## src/rtl/cpu_pkg.sv

```systemverilog
// Shared CPU front-end definitions: data widths, reset defaults, the
// fetch queue entry layout and the fetch FSM state encoding.
package cpu_pkg;

    localparam int XLEN = 32;
    localparam int ILEN = 32;

    localparam logic [XLEN-1:0] RESET_PC_DEFAULT = 32'h0000_0000;

    // addi x0, x0, 0
    localparam logic [ILEN-1:0] NOP_INSTR = 32'h0000_0013;

    typedef enum logic {
        FQ_RUN   = 1'b0,
        FQ_DRAIN = 1'b1
    } fq_state_e;

    // One buffered instruction together with the address it was fetched from.
    typedef struct packed {
        logic [XLEN-1:0] pc;
        logic [ILEN-1:0] instr;
    } fq_entry_t;

    // Force an address onto a 4-byte boundary.
    function automatic logic [XLEN-1:0] word_align(input logic [XLEN-1:0] addr);
        return addr & ~XLEN'(3);
    endfunction

endpackage

```

## src/rtl/sync_fifo.sv

```systemverilog
// Single-clock FIFO with a synchronous flush. The head word is read
// combinationally so an entry written on one edge is visible to the
// consumer in the very next cycle; an empty FIFO presents all zeros.
module sync_fifo #(
    parameter int WIDTH = 64,
    parameter int DEPTH = 4
) (
    input  logic                         clk,
    input  logic                         rst,
    input  logic                         flush,
    input  logic                         push,
    input  logic [WIDTH-1:0]             push_data,
    input  logic                         pop,
    output logic [WIDTH-1:0]             pop_data,
    output logic                         empty,
    output logic                         full,
    output logic [$clog2(DEPTH+1)-1:0]   count
);

    localparam int AW = $clog2(DEPTH);
    localparam int CW = $clog2(DEPTH + 1);

    logic [WIDTH-1:0] mem [DEPTH];
    logic [AW-1:0]    wr_ptr_reg;
    logic [AW-1:0]    rd_ptr_reg;
    logic [CW-1:0]    count_reg;

    logic do_push;
    logic do_pop;

    assign empty    = (count_reg == '0);
    assign full     = (count_reg == CW'(DEPTH));
    assign count    = count_reg;

    // A pop on an empty FIFO is ignored; a push into a full FIFO is only
    // accepted when the head leaves in the same cycle.
    assign do_pop   = pop && !empty;
    assign do_push  = push && (!full || do_pop);

    assign pop_data = empty ? '0 : mem[rd_ptr_reg];

    // Storage write; contents need no reset because the count guards reads.
    always_ff @(posedge clk) begin
        if (do_push) begin
            mem[wr_ptr_reg] <= push_data;
        end
    end

    // Pointer and occupancy bookkeeping; flush empties the FIFO in one cycle.
    always_ff @(posedge clk) begin
        if (rst || flush) begin
            wr_ptr_reg <= '0;
            rd_ptr_reg <= '0;
            count_reg  <= '0;
        end else begin
            if (do_push) begin
                wr_ptr_reg <= wr_ptr_reg + AW'(1);
            end
            if (do_pop) begin
                rd_ptr_reg <= rd_ptr_reg + AW'(1);
            end
            case ({do_push, do_pop})
                2'b10:   count_reg <= count_reg + CW'(1);
                2'b01:   count_reg <= count_reg - CW'(1);
                default: count_reg <= count_reg;
            endcase
        end
    end

    a_no_overflow: assert property (@(posedge clk) disable iff (rst)
        !(push && full && !pop));

endmodule

```

## src/rtl/fetch_queue.sv

```systemverilog
// Instruction fetch front end. Issues word-aligned fetch requests while
// credits remain, pairs each in-order memory response with the address that
// produced it, and buffers the result for decode. A redirect flushes the
// buffer, moves fetch_pc, and drains responses still in flight for the old
// path before fetching resumes.
module fetch_queue
    import cpu_pkg::*;
#(
    parameter logic [XLEN-1:0] RESET_PC = RESET_PC_DEFAULT,
    parameter int              DEPTH    = 4
) (
    input  logic            clk,
    input  logic            rst,

    output logic            imem_req_valid,
    input  logic            imem_req_ready,
    output logic [XLEN-1:0] imem_req_addr,
    input  logic            imem_rsp_valid,
    input  logic [ILEN-1:0] imem_rsp_data,

    output logic            instr_valid,
    input  logic            instr_ready,
    output logic [ILEN-1:0] instr,
    output logic [XLEN-1:0] instr_pc,

    input  logic            redirect_valid,
    input  logic [XLEN-1:0] redirect_pc
);

    localparam int CW = $clog2(DEPTH + 1);
    localparam int EW = $bits(fq_entry_t);

    fq_state_e       state_reg;
    logic [XLEN-1:0] fetch_pc_reg;
    logic [CW-1:0]   outstanding_reg;
    logic [CW-1:0]   drop_cnt_reg;

    logic            credit_ok;
    logic            req_accept;
    logic            rsp_keep;
    logic            q_pop;
    logic            q_empty;
    logic            q_full;
    logic [CW-1:0]   q_count;
    logic [CW-1:0]   drop_on_redirect;

    logic            addr_empty;
    logic            addr_full;
    logic [CW-1:0]   addr_count;
    logic [XLEN-1:0] rsp_pc;

    fq_entry_t       push_entry;
    fq_entry_t       head_entry;
    logic [EW-1:0]   head_bits;

    // Every issued fetch reserves a queue slot, so buffered plus in-flight
    // never exceeds DEPTH and a response always finds room.
    assign credit_ok = ({1'b0, q_count} + {1'b0, outstanding_reg}) < (CW+1)'(DEPTH);

    assign imem_req_valid = !rst && (state_reg == FQ_RUN) && !redirect_valid && credit_ok;
    assign imem_req_addr  = fetch_pc_reg;
    assign req_accept     = imem_req_valid && imem_req_ready;

    // Responses are kept only on the live path; in DRAIN, or in the redirect
    // cycle itself, they belong to the abandoned path.
    assign rsp_keep = !rst && imem_rsp_valid && (state_reg == FQ_RUN) && !redirect_valid;

    // In-flight requests that will still answer after the redirect cycle.
    assign drop_on_redirect = outstanding_reg - CW'(imem_rsp_valid);

    assign push_entry = '{pc: rsp_pc, instr: imem_rsp_data};
    assign head_entry = fq_entry_t'(head_bits);

    assign instr_valid = !rst && !q_empty;
    assign q_pop       = instr_valid && instr_ready;
    assign instr       = rst ? '0 : head_entry.instr;
    assign instr_pc    = rst ? '0 : head_entry.pc;

    // Addresses of live requests, oldest first; the head names the next response.
    sync_fifo #(
        .WIDTH (XLEN),
        .DEPTH (DEPTH)
    ) u_addr_fifo (
        .clk       (clk),
        .rst       (rst),
        .flush     (redirect_valid),
        .push      (req_accept),
        .push_data (fetch_pc_reg),
        .pop       (rsp_keep),
        .pop_data  (rsp_pc),
        .empty     (addr_empty),
        .full      (addr_full),
        .count     (addr_count)
    );

    // Instruction buffer presented to decode. A pop in the redirect cycle
    // still completes; everything else is discarded by the flush.
    sync_fifo #(
        .WIDTH (EW),
        .DEPTH (DEPTH)
    ) u_instr_fifo (
        .clk       (clk),
        .rst       (rst),
        .flush     (redirect_valid),
        .push      (rsp_keep),
        .push_data (push_entry),
        .pop       (q_pop),
        .pop_data  (head_bits),
        .empty     (q_empty),
        .full      (q_full),
        .count     (q_count)
    );

    // Fetch FSM: fetch_pc, in-flight count and the drain counter.
    always_ff @(posedge clk) begin
        if (rst) begin
            state_reg       <= FQ_RUN;
            fetch_pc_reg    <= RESET_PC;
            outstanding_reg <= '0;
            drop_cnt_reg    <= '0;
        end else begin
            outstanding_reg <= outstanding_reg + CW'(req_accept) - CW'(imem_rsp_valid);

            if (redirect_valid) begin
                // Redirects may arrive in either state; the drain count is
                // simply reloaded from what is still in flight.
                fetch_pc_reg <= word_align(redirect_pc);
                drop_cnt_reg <= drop_on_redirect;
                state_reg    <= (drop_on_redirect != '0) ? FQ_DRAIN : FQ_RUN;
            end else begin
                if (req_accept) begin
                    fetch_pc_reg <= fetch_pc_reg + XLEN'(4);
                end
                if ((state_reg == FQ_DRAIN) && imem_rsp_valid) begin
                    drop_cnt_reg <= drop_cnt_reg - CW'(1);
                    if (drop_cnt_reg == CW'(1)) begin
                        state_reg <= FQ_RUN;
                    end
                end
            end
        end
    end

    a_no_push_full: assert property (@(posedge clk) disable iff (rst)
        !(rsp_keep && q_full && !q_pop));

    a_rsp_has_addr: assert property (@(posedge clk) disable iff (rst)
        !(rsp_keep && addr_empty));

    a_addr_no_overflow: assert property (@(posedge clk) disable iff (rst)
        !(req_accept && addr_full));

    a_run_tracks_all: assert property (@(posedge clk) disable iff (rst)
        (state_reg == FQ_RUN) |-> (addr_count == outstanding_reg));

    a_drain_tracks_all: assert property (@(posedge clk) disable iff (rst)
        (state_reg == FQ_DRAIN) |-> (drop_cnt_reg == outstanding_reg));

endmodule

```

## config.mk

```make
export PLATFORM = ihp-sg13g2
export DESIGN_NAME = fetch_queue
export DESIGN_NICKNAME = d
export VERILOG_FILES = /design/src/rtl/cpu_pkg.sv /design/src/rtl/sync_fifo.sv /design/src/rtl/fetch_queue.sv
export SDC_FILE = /design/constraint.sdc
export NUM_CORES = 1
export LEC_CHECK = 0
export BUFFER_PORTS_ARGS = -buffer_cell sg13g2_buf_1
export CAP_MARGIN = 20
export CORE_AREA = 18 18 274 277
export CTS_CLUSTER_DIAMETER = 120
export CTS_CLUSTER_SIZE = 8
export DETAILED_ROUTE_END_ITERATION = 16
export DIE_AREA = 0 0 292 295
export HOLD_SLACK_MARGIN = 0.03
export PLACE_DENSITY = 0.85
export SLEW_MARGIN = 40
export SYNTH_ARGS = -nofsm -noshare
export SYNTH_HDL_FRONTEND = slang
export SYNTH_HIERARCHICAL = 1
export SYNTH_SLANG_ARGS = --single-unit
```

## constraint.sdc

```tcl
create_clock -name clk -period 2.8 [get_ports clk]
set_clock_uncertainty 0.2 [all_clocks]
set_input_delay 0.84 -clock clk [delete_from_list [all_inputs] [get_ports clk]]
set_output_delay 0.84 -clock clk [all_outputs]
set_load 0.02 [all_outputs]
```

# Yosys cells after proc, flatten, opt, wreduce, memory -nomap -nowiden
# Memory sizes are Yosys's and may differ from the RTL's. A register that Yosys moved wholly into a read port is not among the register bits.
# Cells that the tools add are included.
[op_classes]
n_addsub = 14
n_lt_le_gt_ge = 1
n_eq_ne = 7
n_mux = 22
n_bitwise = 1
reduce_logical = 33
[op_table]
columns = ["operator", "n"]
rows = [
  ["2-to-1 mux 32 bit", 5],
  ["2-to-1 mux 64 bit", 1],
  ["adder 32 x 3 -> 32 bit (second input constant)", 1],
  ["logical AND 1 bit", 14],
  ["case mux 3 bit (2 select lines)", 2],
  ["nonzero test 2 bit", 5],
  ["subtractor 3 x 1 -> 3 bit (second input constant)", 3],
  ["adder 2 x 1 -> 2 bit (second input constant)", 4],
  ["2-to-1 mux 1 bit", 8],
  ["2-to-1 mux 2 bit", 4],
  ["adder 3 x 1 -> 3 bit (second input constant)", 2],
  ["== test 3 bit (second input constant)", 2],
  ["logical NOT 1 bit", 6],
  ["logical NOT 3 bit", 2],
  ["2-to-1 mux 3 bit", 2],
  ["subtractor 3 x 1 -> 3 bit", 2],
  ["adder 3 x 3 -> 4 bit", 1],
  ["== test 2 x 1 -> 1 bit (second input constant)", 2],
  ["== test 2 bit (second input constant)", 2],
  ["< comparator 4 x 3 -> 1 bit (second input constant)", 1],
  ["adder 3 x 1 -> 3 bit", 1],
  ["== test 3 x 1 -> 1 bit (second input constant)", 1],
  ["logical OR 1 bit", 3],
  ["nonzero test 3 bit", 1],
  ["other kinds (3)", 3],
]
[totals]
reg_bits = 53
ram_bits = 384
input_bits = 70
output_inout_bits = 98
wordCells = 91
mem_count = 2
[memory_table]
columns = ["memory", "depth", "width", "read_ports", "rd_ports_with_merged_regs", "wr", "line", "text"]
rows = [
  ["u_instr_fifo.mem", 4, 64, 1, 1, 1, "sync_fifo.sv:23", "logic [WIDTH-1:0] mem [DEPTH];"],
  ["u_addr_fifo.mem", 4, 32, 1, 1, 1, "sync_fifo.sv:23", ""],
]

# Logic depth before layout (Yosys ltp)
# Gate-level depths: netlist of the first run.
[logic_depth]
word_depth = 9
mapped_depth = 13
mapped_depth_nobuf = 8

# Cells and area by module
# Netlist of the first run, hierarchy kept.
[modules_own_cells]
columns = ["module", "instances", "cells_per_inst", "area_per_inst_um2", "seq_area_each_um2"]
rows = [
  ["sync_fifo at u_instr_fifo", 1, 751, 21983.3, 12982.0],
  ["sync_fifo at u_addr_fifo", 1, 405, 11512.4, 6711.5],
  ["fetch_queue", 1, 413, 5495.1, 1812.6],
]

# Least setup slack after synthesis of the first run
# Ideal clock, no wire load.
[synth_path]
kind = "input -> register"
start = "in rst"
end = "mem u_addr_fifo/mem[0][5] in the netlist's numbering"
setup_ps = 123
t_arrival_ps = 2252
required_ps = 2477
setup_slack_ps = 225
cell_stages = 12
n_path_buf = 5
cell_sequence = "buf_8 -> nor3_2 -> and3_1 -> buf_8 -> nand2_2 -> inv_2 -> buf_8 -> buf_2 -> o21ai_1 -> nor3_2 -> buf_8 -> mux2_1"
[synth_via]
word_cells_on_any_way = 13
cone_classes = "mux (2); reduce/logical (11)"
[synth_rtl]
columns = ["element", "line", "text"]
rows = [
  ["start: declaration", "fetch_queue.sv:13", "input logic rst,"],
  ["logical NOT 1 bit", "fetch_queue.sv:60", "assign imem_req_valid = !rst && (state_reg == FQ_RUN) && !redirect_valid && credit_ok;"],
  ["logical AND 1 bit (3 in series)", "fetch_queue.sv:60", ""],
  ["logical AND 1 bit", "fetch_queue.sv:62", "assign req_accept = imem_req_valid && imem_req_ready;"],
  ["via req_accept", "fetch_queue.sv:39", "logic req_accept;"],
  ["logical AND 1 bit", "sync_fifo.sv:38", "assign do_push = push && (!full || do_pop);"],
  ["2-to-1 mux 1 bit", "sync_fifo.sv:44", "if (do_push) begin"],
  ["2-to-1 mux 1 bit (implied by the code)", "sync_fifo.sv:45", "mem[wr_ptr_reg] <= push_data;"],
  ["end: declaration", "sync_fifo.sv:23", ""],
]
# The timed path passes the listed nets, and every way through them passes these cells.

==> flow_metrics.env, run 1 <==
export IMPL_p_int_w=0.0125
export IMPL_worst_hold_slack_ns=0.114
export IMPL_fin_nets=2390
export IMPL_slew_violations=0
export IMPL_switching_power_w=0.00223
export IMPL_io_pins=168
export IMPL_critPathRequiredTime_ns=1.76
export IMPL_gr_usage_all_layers_pct=10.6
export IMPL_clkPwrFrac_pct=32.9
export IMPL_insertion_delay_ns=0.34
export IMPL_tap_cells=0
export IMPL_period_share_pct=93.5
export IMPL_avgSynthCellArea_um2=24.9
export IMPL_syn_inst=1567
export IMPL_rsz0062_at_grt="no"
export IMPL_drt_first_pass_iters=4
export IMPL_grt_ovfl_total=0
export IMPL_drtAntennaViolNets=0
export IMPL_path_class="flop to output pin"
export IMPL_core_area_mm2=0.0656
export IMPL_wl_per_cell_um=30.1
export IMPL_yosysWarnings=5
export IMPL_ctsHtreeMaxLevel=3
export IMPL_path_max_fanout=7
export IMPL_core_rowCount=68
export IMPL_leakage_nw=1530
export IMPL_clockBufferDepth=3
export IMPL_drive_above_1_share_pct=6.16
export IMPL_root_buffer="buf_8"
export IMPL_cts_buffers=64
export IMPL_finalCriticalPeriod_ns=2.62
export IMPL_hpwl_um=53000
export IMPL_cp_arrival_ns=1.58
export IMPL_reg2reg_slack_ns=0.53
export IMPL_cts_sinks=439
export IMPL_drt_vias_per_instance=5.97
export IMPL_place_congestion=0.543
export IMPL_comb_power_share_pct=5.7
export IMPL_worst_setup_path_start_kind="flop"
export IMPL_cts_tree="built"
export IMPL_setup_violations_final=0
export IMPL_holdCritPathClass="flop to flop"
export IMPL_drt_iter0_markers=805
export IMPL_drv_cap=0
export IMPL_p_sw_share_pct=15.1
export IMPL_regMostFlops="u_instr_fifo/mem"
export IMPL_grt_max_degree=9
export IMPL_post_cts_setup_buffers=0
export IMPL_portBuffers=163
export IMPL_clkTransAtPathRegs_ns=0.03
export IMPL_nFillCells=2674
export IMPL_fmax_mhz=382
export IMPL_outcome="completed"
export IMPL_grt_pass1_vias=15037
export IMPL_fin_tns_setup_ns=0
export IMPL_drt_total_wl_um=69800
export IMPL_fanout_violations=0
export IMPL_n_antenna_cell=0
export IMPL_start_util_pct=59.4
export IMPL_num_vias=13859
export IMPL_grt_first_pass_wirelength_um=109000
export IMPL_seq_power_share_pct=61.3
export IMPL_p_per_area_mw_per_mm2=318
export IMPL_syn_to_final_growth_pct=18.9
export IMPL_finalHoldViolations=0
export IMPL_peakVddDrop_v=0.00389
export IMPL_die_h_um=295
export IMPL_slew_headroom_pct=82.7
export IMPL_grt_antenna_before_repair=0
export IMPL_drc=0
export IMPL_dieArea_mm2=0.0861
export IMPL_worst_slew_pin_slew_ns=0.435
export IMPL_die_w_um=292
export IMPL_end_kind="output pin"
export IMPL_largest_reg_flops=256
export IMPL_syn_cell_area_mm2=0.0390
## what timing repair did
item	CTS	global route
gates resized for setup	0	2
hold buffers	0	0
endpoints found under the setup margin	0	4
## critical path: stages, from the launching register on
cell and delay, ns:
dfrbpq_1 0.32, buf_4 0.21, buf_1 0.20, mux4_1 0.15, nor2b_1 0.11, nor2b_1 0.11
buf_1 0.14
## cell type report
type	instances	area (um^2)	area share [%]
Sequential cell	439	21500	46.4
Multi-Input combinational cell	984	15600	33.6
Tie cell	449	3260	7.03
Timing Repair Buffer	363	3170	6.84
Clock buffer	65	2750	5.94
Inverter	19	105	0.227
Clock inverter	1	5.44	0.0117
## power groups by stage
stage               Clock [W]  Sequential, W  Combinational [W]
finish                0.00486        0.00905           0.000847
global route          0.00510        0.00907           0.000918
CTS                   0.00489        0.00905           0.000835
detailed placement          0        0.00912           0.000825
global placement            0        0.00910           0.000808
floorplan                   0        0.00909           0.000642
## final timing paths
| check | from | to | cells after the start |
|---|---|---|---|
| max reg2reg | u_instr_fifo/count[2]$_SDFFE_PP0P_ | u_instr_fifo/mem[0][51]$_DFFE_PP_ | 11 |
| min | u_addr_fifo/mem[3][12]$_DFFE_PP_ | u_addr_fifo/mem[3][12]$_DFFE_PP_ | 1 |
| max | flop | instr[3] | 6 |
| min reg2reg | u_addr_fifo/mem[3][12]$_DFFE_PP_ | u_addr_fifo/mem[3][12]$_DFFE_PP_ | 1 |
## per-stage QoR
| stage | instances | area [um^2] | util, % | power (W) | worst slack [ns] |
|---|---|---|---|---|---|
| 2_1_floorplan | 2012 | 42200 | - | 0.00974 | 0.225 |
| 3_3_place_gp | 2254 | 43600 | 66.4 | 0.00991 | 0.116 |
| 3_5_place_dp | 2254 | 43600 | 66.4 | 0.00994 | 0.0969 |
| 4_1_cts | 2320 | 46400 | 70.6 | 0.0148 | 0.0528 |
| 5_1_grt | 2320 | 46400 | 70.6 | 0.0151 | 0.0188 |
| 6_report | 2320 | 46400 | 70.6 | 0.0148 | 0.182 |
## cells in the final DEF (no fill, tap or decap), types with 9 or more instances in the layout
cell / count
dfrbpq_1: 438
nor2b_1: 173
mux4_1: 96
buf_1: 302
mux2_1: 386
and3_1: 13
inv_1: 19
tielo: 10
nor2_1: 39
a22oi_1: 20
nor3_1: 27
buf_16: 56
tiehi: 439
a21oi_1: 42
nand4_1: 9
buf_8: 36
o21ai_1: 24
nand2_1: 24
nand3b_1: 13
xor2_1: 9
nand3_1: 26
and2_1: 18
buf_2: 28
## per-layer routing
layer	track usage (%)	wire length (um)	vias to the layer above
Metal1	-	-	7196
Metal2	27.2	38100	6332
Metal3	16.0	29400	326
Metal4	0.353	2190	5
Metal5	0	29	-
No activity file was read; power rests on OpenSTA's default activity.
==> inputs of run 2 (changes only) <==
==> constraint.sdc (replaced) <==
create_clock -name clk -period 3 [get_ports clk]
set_clock_uncertainty 0.2 [all_clocks]
set_input_delay 0.9 -clock clk [delete_from_list [all_inputs] [get_ports clk]]
set_output_delay 0.9 -clock clk [all_outputs]
set_load 0.02 [all_outputs]
==> run 2 against run 1 <==
  * Combinational power fell by 7.0%
  * Wire length barely moved
  * Worst setup slack improved by 0.011 ns
  * Die area did not move
  * Clock power fell by 6.6%
  * Hold slack barely moved
  * Power fell by 6.6%
  * Non-clock buffer count fell by 1
  * Register-to-register slack improved by 0.22 ns
  * Final cell count barely moved
  * Count of clock-buffer cells in the layout did not move
==> flow_metrics.env, run 2 (synthesized netlist as in run 1, its figures left out) <==
export IMPL_worst_slew_pin_slew_ns=0.450
export IMPL_worst_setup_path_start_kind="flop"
export IMPL_rsz0062_at_grt="no"
export IMPL_grt_pass1_vias=14872
export IMPL_regMostFlops="u_instr_fifo/mem"
export IMPL_holdCritPathClass="flop to flop"
export IMPL_root_buffer="buf_8"
export IMPL_cts_buffers=64
export IMPL_place_congestion=0.542
export IMPL_peakVddDrop_v=0.00458
export IMPL_outcome="completed"
export IMPL_ctsResizeCount=0
export IMPL_clkTransAtPathRegs_ns=0.03
export IMPL_finalPower_w=0.0138
export IMPL_post_cts_setup_buffers=0
export IMPL_grt_ovfl_total=0
export IMPL_grtUsagemetal3_pct=15.6
export IMPL_grt_first_pass_wirelength_um=108000
export IMPL_portBuffers=163
export IMPL_critPathRequiredTime_ns=1.90
export IMPL_drtAntennaViolNets=0
export IMPL_leakage_nw=1540
export IMPL_place_ws_ns=0.172
export IMPL_drc=0
export IMPL_final_common_cell="tiehi"
export IMPL_finalCriticalPeriod_ns=2.81
export IMPL_die_h_um=295
export IMPL_cts_tree="built"
export IMPL_core_area_mm2=0.0656
export IMPL_grt_max_degree=9
export IMPL_tap_cells=0
export IMPL_drv_cap=0
export IMPL_gr_usage_metal2_pct=27.6
export IMPL_syn_to_final_growth_pct=18.8
export IMPL_fin_tns_setup_ns=0
export IMPL_setup_violations_final=0
export IMPL_cts_sinks=439
export IMPL_final_cells=2319
export IMPL_clockBufferDepth=3
export IMPL_period_share_pct=93.6
export IMPL_drt_first_pass_iters=5
export IMPL_gr_usage_all_layers_pct=10.6
export IMPL_finalCoreUtilization_pct=70.6
export IMPL_ctsHtreeMaxLevel=3
export IMPL_drt_total_wl_um=69800
export IMPL_slew_violations=0
export IMPL_path_max_fanout=8
export IMPL_wl_per_cell_um=30.1
export IMPL_cp_arrival_ns=1.71
export IMPL_largest_reg_flops=256
export IMPL_hpwl_um=53000
export IMPL_grt_antenna_before_repair=0
export IMPL_drt_iter0_markers=747
export IMPL_cts_hold_buf=0
export IMPL_path_class="flop to output pin"
export IMPL_hold_depth=1
export IMPL_slew_headroom_pct=82.1
export IMPL_finalHoldViolations=0
export IMPL_drt_vias_per_instance=5.95
export IMPL_start_util_pct=59.4
export IMPL_layout_common_cells="439 x tiehi, 438 x dfrbpq_1, 386 x mux2_1, 299 x buf_1, 173 x nor2b_1"
export IMPL_p_per_area_mw_per_mm2=298
export IMPL_busiest_layer="Metal2"
export IMPL_dieArea_mm2=0.0861
export IMPL_placed_cells=2253
export IMPL_fin_nets=2389
export IMPL_use_metal4_pct=0.429
export IMPL_num_vias=13801
export IMPL_worstRegToRegCells=10
export IMPL_post_route_worst_setup_slack_ns=0.192
export IMPL_n_antenna_cell=0
export IMPL_insertion_delay_ns=0.34
export IMPL_core_rowCount=68
export IMPL_drive_above_1_share_pct=6.25
export IMPL_die_w_um=292
export IMPL_io_pins=168
export IMPL_fanout_violations=0
export IMPL_end_kind="output pin"
export IMPL_fmax_mhz=356
## run 2: changes by cell type in the layout (fill, tap and decap cells not counted)
cell and change:
buf_8 -3, buf_2 +5, buf_1 -3
## run 2: metal layers
metal   vias to the layer above  routed length (um)
Metal4                        0                2270
Metal5                        -                   0
Metal1                     7176                   -
Metal2                     6312               38700
Metal3                      313               28800
## run 2: final timing paths
kind | start | endpoint | slack, ns
min | u_instr_fifo/mem[1][25]$_DFFE_PP_ | u_instr_fifo/mem[1][25]$_DFFE_PP_ | 0.11
max reg2reg | u_instr_fifo/count[2]$_SDFFE_PP0P_ | u_instr_fifo/mem[0][3]$_DFFE_PP_ | 0.75
max | flop | instr[22] | 0.19
min reg2reg | u_instr_fifo/mem[1][25]$_DFFE_PP_ | u_instr_fifo/mem[1][25]$_DFFE_PP_ | 0.11
## run 2: worst max-delay path, cell delays in order (launching register included)
cell and delay [ns]:
dfrbpq_1 0.34, buf_2 0.23, buf_2 0.20, buf_1 0.13
mux4_1 0.12, nor2b_1 0.11, nor2b_1 0.11, buf_1 0.13
## run 2: where the power goes
| part | switching, W | internal (W) |
|---|---|---|
| clock network | 0.00163 | 0.00291 |
| registers | 0.000123 | 0.00833 |
| logic | 0.000332 | 0.000457 |
| total | 0.00209 | 0.0117 |
## run 2: cell type report
type / instances / area (um^2)
inverters: 19 / 105
clock buffers: 65 / 2750
flip-flops and latches: 439 / 21500
tie cells: 449 / 3260
fillers: 2660 / 19300
clock inverters: 1 / 5.44
multi-input cells: 984 / 15600
repair buffers: 362 / 3120
## run 2: metrics by stage
stage	instance area [um^2]	hold WS, ns
detailed placement	43600	0.109
global route	46300	0.123
finish	46300	0.115
global placement	43600	0.108
CTS	46300	0.117
floorplan	42200	0.0985
==> inputs of run 3 (changes only) <==
--- a/config.mk
+++ b/config.mk
@@ -7,13 +7,13 @@
 export LEC_CHECK = 0
 export BUFFER_PORTS_ARGS = -buffer_cell sg13g2_buf_1
 export CAP_MARGIN = 20
-export CORE_AREA = 18 18 274 277
+export CORE_AREA = 18 18 332 335
 export CTS_CLUSTER_DIAMETER = 120
 export CTS_CLUSTER_SIZE = 8
 export DETAILED_ROUTE_END_ITERATION = 16
-export DIE_AREA = 0 0 292 295
+export DIE_AREA = 0 0 350 353
 export HOLD_SLACK_MARGIN = 0.03
-export PLACE_DENSITY = 0.85
+export PLACE_DENSITY = 0.61
 export SLEW_MARGIN = 40
 export SYNTH_ARGS = -nofsm -noshare
 export SYNTH_HDL_FRONTEND = slang
==> run 3 against run 2 <==
  * Utilization fell by 23 points
  * Design area about the same
  * First-iteration DRC count down 35%
  * Count of clock-buffer cells in the layout unchanged
  * Largest cell class unchanged
  * Final cell count did not move
  * Wire length up 0.73%
  * Clock power is 7.0% higher
  * Non-clock buffer count unchanged
  * Flip-flop and latch count is the same
  * Die area rose by 43%
  * Maximum frequency fell by 0.54%
  * Register-to-register slack got worse by 0.06 ns
==> flow_metrics.env, run 3 (synthesized netlist as in run 1, its figures left out) <==
export IMPL_grt_pass1_vias=15019
export IMPL_setup_violations_final=0
export IMPL_num_vias=13417
export IMPL_holdCritPathClass="flop to flop"
export IMPL_largest_reg_flops=256
export IMPL_drt_vias_per_instance=5.79
export IMPL_period_share_pct=94.1
export IMPL_io_pins=168
export IMPL_worst_setup_path_start_kind="flop"
export IMPL_fin_tns_setup_ns=0
export IMPL_critPathSlowestCell="buf_1"
export IMPL_clkTransAtPathRegs_ns=0.02
export IMPL_gr_usage_all_layers_pct=7.29
export IMPL_drt_iter0_markers=482
export IMPL_grt_ovfl_total=0
export IMPL_wl_per_cell_um=30.3
export IMPL_p_per_area_mw_per_mm2=304
export IMPL_regMostFlops="u_instr_fifo/mem"
export IMPL_slew_violations=0
export IMPL_rsz0062_at_grt="no"
export IMPL_root_buffer="buf_16"
export IMPL_drc=0
export IMPL_layout_common_cells="439 x dfrbpq_1, 439 x tiehi, 386 x mux2_1, 301 x buf_1, 173 x nor2b_1"
export IMPL_critPathRequiredTime_ns=1.90
export IMPL_grt_antenna_before_repair=0
export IMPL_drtAntennaViolNets=0
export IMPL_leakage_nw=3520
export IMPL_dieArea_mm2=0.124
export IMPL_outcome="completed"
export IMPL_path_class="flop to output pin"
export IMPL_portBuffers=163
export IMPL_drive_above_1_share_pct=6.12
export IMPL_reg2reg_slack_ns=0.69
export IMPL_cp_arrival_ns=1.72
export IMPL_cpPeakStageDelay_ns=0.38
export IMPL_n_antenna_cell=0
export IMPL_fmax_mhz=354
export IMPL_multi_input_area_mm2=0.0156
export IMPL_insertion_delay_ns=0.29
export IMPL_fanout_violations=0
export IMPL_cts_buffers=64
export IMPL_core_area_mm2=0.0983
export IMPL_drt_total_wl_um=70300
export IMPL_finalHoldViolations=0
export IMPL_end_kind="output pin"
export IMPL_grt_max_degree=9
export IMPL_peakVddDrop_v=0.00342
export IMPL_nFillCells=5464
export IMPL_slew_headroom_pct=71.9
export IMPL_cts_sinks=439
export IMPL_die_h_um=353
export IMPL_grt_first_pass_wirelength_um=107000
export IMPL_drv_cap=0
export IMPL_syn_to_final_growth_pct=18.9
export IMPL_worstPathCellList="buf_8 -> buf_1 -> mux4_1 -> nor2b_1 -> nor2b_1 -> buf_1"
export IMPL_tap_cells=0
export IMPL_core_rowCount=83
export IMPL_hpwl_um=54000
export IMPL_regArea_mm2=0.0215
export IMPL_finalCriticalPeriod_ns=2.82
export IMPL_start_util_pct=39.6
export IMPL_die_w_um=350
export IMPL_drt_first_pass_iters=4
export IMPL_post_cts_setup_buffers=0
export IMPL_cts_tree="built"
export IMPL_ctsHtreeMaxLevel=3
export IMPL_worst_slew_pin_slew_ns=0.704
export IMPL_place_congestion=0.515
export IMPL_path_max_fanout=8
export IMPL_finalPower_w=0.0141
export IMPL_clockBufferDepth=3
export IMPL_fin_nets=2389
-- run 3: cell count changes in the layout (fill, tap and decap cells not counted) --
cell and change:
buf_1 +2, buf_16 +9, buf_2 +7, buf_4 +2
buf_8 -20, dfrbpq_1 +1, dfrbpq_2 -1
-- run 3: cell type report --
| class | instances | share of cell area, % |
|---|---|---|
| clock inverter | 1 | 0.0117 |
| timing repair buffer | 362 | 6.41 |
| inverter | 19 | 0.227 |
| sequential | 439 | 46.4 |
| clock buffer | 65 | 6.36 |
| multi-input combinational | 984 | 33.6 |
| tie | 449 | 7.03 |
-- run 3: final timing paths --
kind                                       endpoint  depth (start not counted)                               start
hold / removal    u_instr_fifo/mem[1][52]$_DFFE_PP_                          1   u_instr_fifo/mem[1][52]$_DFFE_PP_
setup reg to reg  u_instr_fifo/mem[0][15]$_DFFE_PP_                         10  u_instr_fifo/count[2]$_SDFFE_PP0P_
setup / recovery                          instr[15]                          6                                flop
hold reg to reg   u_instr_fifo/mem[1][52]$_DFFE_PP_                          1   u_instr_fifo/mem[1][52]$_DFFE_PP_
-- run 3: timing repair --
action | in CTS | in global routing
resized for setup | 0 | 1
setup endpoints to repair | 0 | 8
hold buffers | 0 | 0
-- run 3: through the flow --
stage / instance area [um^2] / worst slack [ns] / utilization (%) / cells / hold WS (ns)
floorplan: 42200 / 0.365 / - / 2012 / 0.0985
global placement: 43400 / 0.183 / 44.1 / 2253 / 0.108
detailed placement: 43400 / 0.158 / 44.1 / 2253 / 0.109
CTS: 46400 / 0.0665 / 47.1 / 2319 / 0.116
global route: 46400 / 0.00441 / 47.1 / 2319 / 0.121
finish: 46400 / 0.177 / 47.1 / 2319 / 0.114
-- run 3: critical path: cells and delay by family (launching register included) --
family,cells,cell delay (ns)
flops,1,0.27
buf+inv,3,0.66
mux,1,0.29
simple gates,2,0.20
-- run 3: layer usage --
metal | routed length (um) | GRT usage [%] | vias to the layer above | part of all wire (%)
Metal4 | 645 | 0 | 0 | 0.92
Metal5 | 0 | 0 | - | 0
Metal2 | 35800 | 16.7 | 6112 | 51
Metal1 | - | - | 7166 | -
Metal3 | 33900 | 12.8 | 139 | 48
-- run 3: power by group --
group          total (W)  internal [W]  switching [W]
combinational   0.000782      0.000461       0.000321
clock            0.00486       0.00315        0.00170
sequential       0.00845       0.00833       0.000118
